$ cat config.mk
export PLATFORM = ihp-sg13g2
export DESIGN_NAME = traffic_ctrl_n
export DESIGN_NICKNAME = d
export VERILOG_FILES = /design/src/rtl/tc_pkg.sv /design/src/rtl/tc_rr_pick.sv /design/src/rtl/traffic_ctrl_n.sv
export SDC_FILE = /design/constraint.sdc
export NUM_CORES = 1
export LEC_CHECK = 0
export BUFFER_PORTS_ARGS = -buffer_cell sg13g2_buf_2
export CAP_MARGIN = 20
export CORE_MARGIN = 22
export CORE_UTILIZATION = 53
export DETAILED_ROUTE_END_ITERATION = 10
export GPL_ROUTABILITY_DRIVEN = 0
export PLACE_DENSITY_LB_ADDON = 0.08
export SYNTH_ARGS = -nofsm -noshare
export SYNTH_HDL_FRONTEND = slang
export SYNTH_SLANG_ARGS = --single-unit
export TNS_END_PERCENT = 50
$ cat constraint.sdc
create_clock -name clk -period 3.6 [get_ports clk]
set_input_delay 0.18 -clock clk [delete_from_list [all_inputs] [get_ports clk]]
set_output_delay 0.18 -clock clk [all_outputs]
set_load 0.1 [all_outputs]
$ cat src/rtl/tc_pkg.sv
// Shared lamp codes and phase encoding for the traffic controller.
package tc_pkg;

    localparam logic [2:0] LAMP_RED = 3'b001;
    localparam logic [2:0] LAMP_YEL = 3'b010;
    localparam logic [2:0] LAMP_GRN = 3'b100;

    typedef enum logic [2:0] {
        IDLE      = 3'd0,
        GREEN     = 3'd1,
        YELLOW    = 3'd2,
        ALLRED    = 3'd3,
        EMRG_GO   = 3'd4,
        EMRG_HOLD = 3'd5
    } phase_e;

endpackage

$ cat src/rtl/tc_rr_pick.sv
// Round-robin search: first approach with a sensor set,
// scanning upward from start and wrapping modulo N.
module tc_rr_pick #(
    parameter int N  = 4,
    parameter int AW = $clog2(N)
) (
    input  logic [N-1:0]  sensor,
    input  logic [AW-1:0] start,
    output logic          found,
    output logic [AW-1:0] index
);

    // Scan downward so the nearest match to start is written last.
    always_comb begin
        found = 1'b0;
        index = start;
        for (int k = N - 1; k >= 0; k--) begin
            if (sensor[(int'(start) + k) % N]) begin
                found = 1'b1;
                index = AW'((int'(start) + k) % N);
            end
        end
    end

endmodule

$ cat src/rtl/traffic_ctrl_n.sv
// N-approach traffic light controller with round-robin service,
// emergency pre-emption and registered collision alerts.
module traffic_ctrl_n
    import tc_pkg::*;
#(
    parameter int NUM_APPR   = 4,
    parameter int GREEN_MAX  = 30,
    parameter int GREEN_MIN  = 10,
    parameter int YELLOW_CYC = 5,
    parameter int ALLRED_CYC = 2,
    parameter int CNT_W      = 6
) (
    input  logic                        clk,
    input  logic                        rst_n,
    input  logic [NUM_APPR-1:0]         sensor,
    input  logic                        emrg,
    input  logic [$clog2(NUM_APPR)-1:0] emrg_dir,
    input  logic                        alert1,
    input  logic                        alert2,
    output logic [3*NUM_APPR-1:0]       light,
    output logic [$clog2(NUM_APPR)-1:0] active_appr,
    output logic [2:0]                  phase,
    output logic [CNT_W-1:0]            count,
    output logic                        ambulance,
    output logic                        police
);

    localparam int AW = $clog2(NUM_APPR);

    if (GREEN_MAX >= (1 << CNT_W)) begin : g_cnt_chk
        $error("CNT_W cannot hold GREEN_MAX");
    end
    if (NUM_APPR < 2 || NUM_APPR > 8) begin : g_appr_chk
        $error("NUM_APPR must be 2..8");
    end

    phase_e                phase_q, phase_d;
    logic [CNT_W-1:0]      cnt_q, cnt_d;
    logic [AW-1:0]         active_q, active_d;
    logic [AW-1:0]         edir_q, edir_d;
    logic                  pend_q, pend_d;
    logic [3*NUM_APPR-1:0] light_q, light_d;
    logic                  amb_q, amb_d;
    logic                  pol_q, pol_d;

    logic [AW-1:0] rr_start;
    logic [AW-1:0] rr_idx;
    logic          rr_found;

    // Idle resumes at the current approach; after clearance it moves on.
    always_comb begin
        rr_start = active_q;
        if (phase_q != IDLE) begin
            rr_start = (active_q == AW'(NUM_APPR - 1)) ? '0 : active_q + AW'(1);
        end
    end

    tc_rr_pick #(
        .N  (NUM_APPR),
        .AW (AW)
    ) u_pick (
        .sensor (sensor),
        .start  (rr_start),
        .found  (rr_found),
        .index  (rr_idx)
    );

    always_comb begin
        phase_d  = phase_q;
        active_d = active_q;
        edir_d   = edir_q;
        pend_d   = pend_q;
        amb_d    = alert1 | alert2;
        pol_d    = alert1 | alert2;
        unique case (phase_q)
            IDLE: begin
                if (emrg) begin
                    phase_d  = EMRG_GO;
                    edir_d   = emrg_dir;
                    active_d = emrg_dir;
                end else if (rr_found) begin
                    phase_d  = GREEN;
                    active_d = rr_idx;
                end
            end
            GREEN: begin
                if (emrg && emrg_dir == active_q) begin
                    phase_d = EMRG_HOLD;
                end else if (emrg) begin
                    phase_d = YELLOW;
                    pend_d  = 1'b1;
                    edir_d  = emrg_dir;
                end else if (cnt_q == CNT_W'(GREEN_MAX) ||
                             (cnt_q >= CNT_W'(GREEN_MIN) && !sensor[active_q])) begin
                    phase_d = YELLOW;
                end
            end
            YELLOW, ALLRED: begin
                if (emrg && !pend_q) begin
                    pend_d = 1'b1;
                    edir_d = emrg_dir;
                end
                if (phase_q == YELLOW && cnt_q == CNT_W'(YELLOW_CYC)) begin
                    phase_d = ALLRED;
                end else if (phase_q == ALLRED && cnt_q == CNT_W'(ALLRED_CYC)) begin
                    if (pend_d) begin
                        phase_d  = EMRG_GO;
                        active_d = edir_d;
                        pend_d   = 1'b0;
                    end else if (rr_found) begin
                        phase_d  = GREEN;
                        active_d = rr_idx;
                    end else begin
                        phase_d = IDLE;
                    end
                end
            end
            EMRG_GO: phase_d = EMRG_HOLD;
            EMRG_HOLD: begin
                if (!emrg) phase_d = YELLOW;
            end
            default: phase_d = IDLE;
        endcase

        if (phase_d != phase_q || phase_q == IDLE) begin
            cnt_d = CNT_W'(1);
        end else if (phase_q == EMRG_HOLD && cnt_q == CNT_W'(GREEN_MAX)) begin
            cnt_d = cnt_q;
        end else begin
            cnt_d = cnt_q + CNT_W'(1);
        end

        light_d = {NUM_APPR{LAMP_RED}};
        if (phase_d == GREEN || phase_d == EMRG_GO || phase_d == EMRG_HOLD) begin
            light_d[3*int'(active_d) +: 3] = LAMP_GRN;
        end else if (phase_d == YELLOW) begin
            light_d[3*int'(active_d) +: 3] = LAMP_YEL;
        end
    end

    always_ff @(posedge clk or negedge rst_n) begin
        if (!rst_n) begin
            phase_q  <= IDLE;
            cnt_q    <= CNT_W'(1);
            active_q <= '0;
            edir_q   <= '0;
            pend_q   <= 1'b0;
            light_q  <= {NUM_APPR{LAMP_RED}};
            amb_q    <= 1'b0;
            pol_q    <= 1'b0;
        end else begin
            phase_q  <= phase_d;
            cnt_q    <= cnt_d;
            active_q <= active_d;
            edir_q   <= edir_d;
            pend_q   <= pend_d;
            light_q  <= light_d;
            amb_q    <= amb_d;
            pol_q    <= pol_d;
        end
    end

    assign light       = light_q;
    assign active_appr = active_q;
    assign phase       = phase_q;
    assign count       = cnt_q;
    assign ambulance   = amb_q;
    assign police      = pol_q;

endmodule
==> metrics.cfg <==
[global_route]
antenna_found_initial = 0
grt_pass1_wl_um = 10030
grt_util_all_layers_pct = 5.704
grt_overflow = 0
grt_max_degree = 9
grt_pass1_vias = 1690

[synth]
yosys.cell_types.count = 33
syn_nets = 238
synthFlopType = dfrbpq_1
yosys.area.top_type = dfrbpq_1
synth_area_leaders = dfrbpq_1 40%, nor2_1 6.7%, o21ai_1 5.3%
synth.most_common_cell = nor2_1
synth-seq-cells = 27
syn_avg_cell_area_um2 = 14.42
synthTopCellsByCount = 30 x nor2_1, 27 x dfrbpq_1, 19 x o21ai_1
ys_warn_count = 1
syn_inst = 227
synth_seq_area_share_pct = 40.41
synthesis.area_mm2 = 0.003273
synth.top_cell.area_share_pct = 40.41

[critical_path]
required_ps = 3670
slowest_delay_ps = 250
crit_fanout = 8
start_kind = flop
crit_chain = buf_1, nor3_2, buf_1, xnor2_1, mux2_1, a221oi_1, or3_1, and4_1, or4_1, buf_1, nor2b_1
critPathMostFrequentCell = buf_1
slowest_stage = dfrbpq_1
cp-end-kind = flop
cp.arrival_ps = 2260
critical_path_class = reg -> reg

[route]
wl_metal2_um = 3287
drc_errors = 0
vias = 1643
wl_metal3_um = 2814
vias_per_cell = 5.975
first_pass_iters = 4
drt-initial-drc-count = 62
ant_nets = 0
metal4_length_um = 107
drt-wirelength-per-cell_um = 22.58
drt-total-wl_um = 6209

[timing]
rsz0062_at_grt = false
max_freq_mhz = 455.9
maxSlewHeadroom_pct = 79.78
slew_viol_final = 0
finalCriticalPeriod_ps = 2193
drv_fanout = 0
setup_slack_ps = 1407
tightestPinTransition_ps = 506.9
setup_viol = 0
final.setup.tns_ps = 0
period_share_pct = 60.93
hold_viol = 0
finalClockSkew_ps = 6.213

[cells_and_area]
fillers = 349
num-nets-final = 287
diodes = 0
seqCellArea_mm2 = 0.001323
multi_input_area_mm2 = 0.001740
layout-drive-gt1-share_pct = 16.73
area_growth_pct = 12.14

[floorplanning]
die-area_mm2 = 0.01503
rows = 20
fp.dieH_um = 122.6
start_util_pct = 55.34
io_pins = 36
tap_cells = 0
design.core.area_mm2 = 0.005915
fp.dieW_um = 122.6

[clock_tree]
root_buffer = buf_4
clock_latency_ps = 200
clk_path_buf_depth = 2
clk_pin_slew_ps = 50
cts_setup_buffers = 0
htreeDepth = 2
cts_buffers = 5
ctsResizeCount = 0
cts_tree = built
cts.sinks = 27
ctsHoldBuffers = 0

[run_status]
outcome = complete, no violations

[power_and_ir_drop]
leakagePower_nw = 151.6
power.density_mw_per_mm2 = 430.5
peakVddDrop_mv = 2.543
finalPower_w = 0.001580

[placed_design]
portBuffers = 35
preCtsSetupSlack_ps = 1469
hpwl_um = 4904

[flow_run]
cap_violations = 0

[worst_hold_path]
hold_class = in -> reg

path summary, 6_finish.rpt:
check | depth (start not counted) | slack, ps | from | to
min in group asynchronous | 1 | 210 | rst_n | count[0]$_DFFE_PN1P_
setup / recovery | 11 | 1410 | phase[1]$_DFF_PN0_ | light[4]$_DFF_PN0_
hold reg to reg | 1 | 330 | edir_q[0]$_DFFE_PN0P_ | edir_q[0]$_DFFE_PN0P_
setup reg to reg | 11 | 1410 | phase[1]$_DFF_PN0_ | light[4]$_DFF_PN0_
max in group asynchronous | 3 | 2850 | rst_n | light[4]$_DFF_PN0_
hold / removal | 2 | 140 | alert2 | police$_DFF_PN0_
layer usage:
metal | track usage (%) | up-vias | share of wire (%)
Metal1 | - | 891 | -
Metal2 | 14.21 | 731 | 53
Metal3 | 9.211 | 21 | 45
Metal4 | 0 | 0 | 1.7
Metal5 | 0 | - | 0
state kept, by name, summed over array words and instances (netlist names):
name,cells
edir_q,2
count,6
police,1
light,12
pend_q,1
active_appr,2
phase,3
metrics by stage:
step | cells | area, µm² | utilization [%] | hold slack (ps)
after detailed placement | 269 | 3593 | 60.74 | 309.8
final | 275 | 3671 | 62.06 | 144.7
after global placement | 269 | 3593 | 60.74 | 309.8
after floorplan | 227 | 3273 | - | 277.0
after global routing | 275 | 3671 | 62.06 | 136.4
after CTS | 275 | 3671 | 62.06 | 137.8
power by group:
group	internal, W	switching [W]
clock	0.0000523	0.0000642
combinational	0.000278	0.000606
sequential	0.000541	0.0000387
total	0.000871	0.000709
cells by family after synthesis:
| kind of cell | after synthesis | synth area share [%] |
|---|---|---|
| buffers and inverters | 26 | 6.431 |
| multiplexers | 7 | 4.490 |
| XOR/XNOR | 6 | 2.661 |
| flip-flops | 27 | 40.41 |
| AO/OA/AOI/OAI | 45 | 13.63 |
| AND/OR/NAND/NOR | 116 | 32.37 |
placed cells by master, fill, tap and decap left out, types with 6 or more instances in the layout:
cell and instances:
nand2_1 17, a21oi_1 14, inv_1 16, dfrbpq_1 27
mux2_1 6, nand2b_1 9, buf_2 35, nand3_1 8
nor2_1 30, nor2b_1 14, nor3_1 8, buf_1 18
o21ai_1 19
critical path: cells and delay by family, from the launching register on:
family | cells | cell delay [ps]
buffers and inverters | 3 | 540
AO/OA/AOI/OAI | 1 | 190
XOR/XNOR | 1 | 130
AND/OR/NAND/NOR | 5 | 770
multiplexers | 1 | 180
flip-flops | 1 | 250
area by class of cell:
type / instances / share of cell area [%]
clock buffers: 5 / 1.977
clock inverters: 1 / 0.1483
multi-input cells: 174 / 47.40
flip-flops and latches: 27 / 36.04
inverters: 15 / 2.224
repair buffers: 53 / 12.21
(Power assumes the default switching activity.)
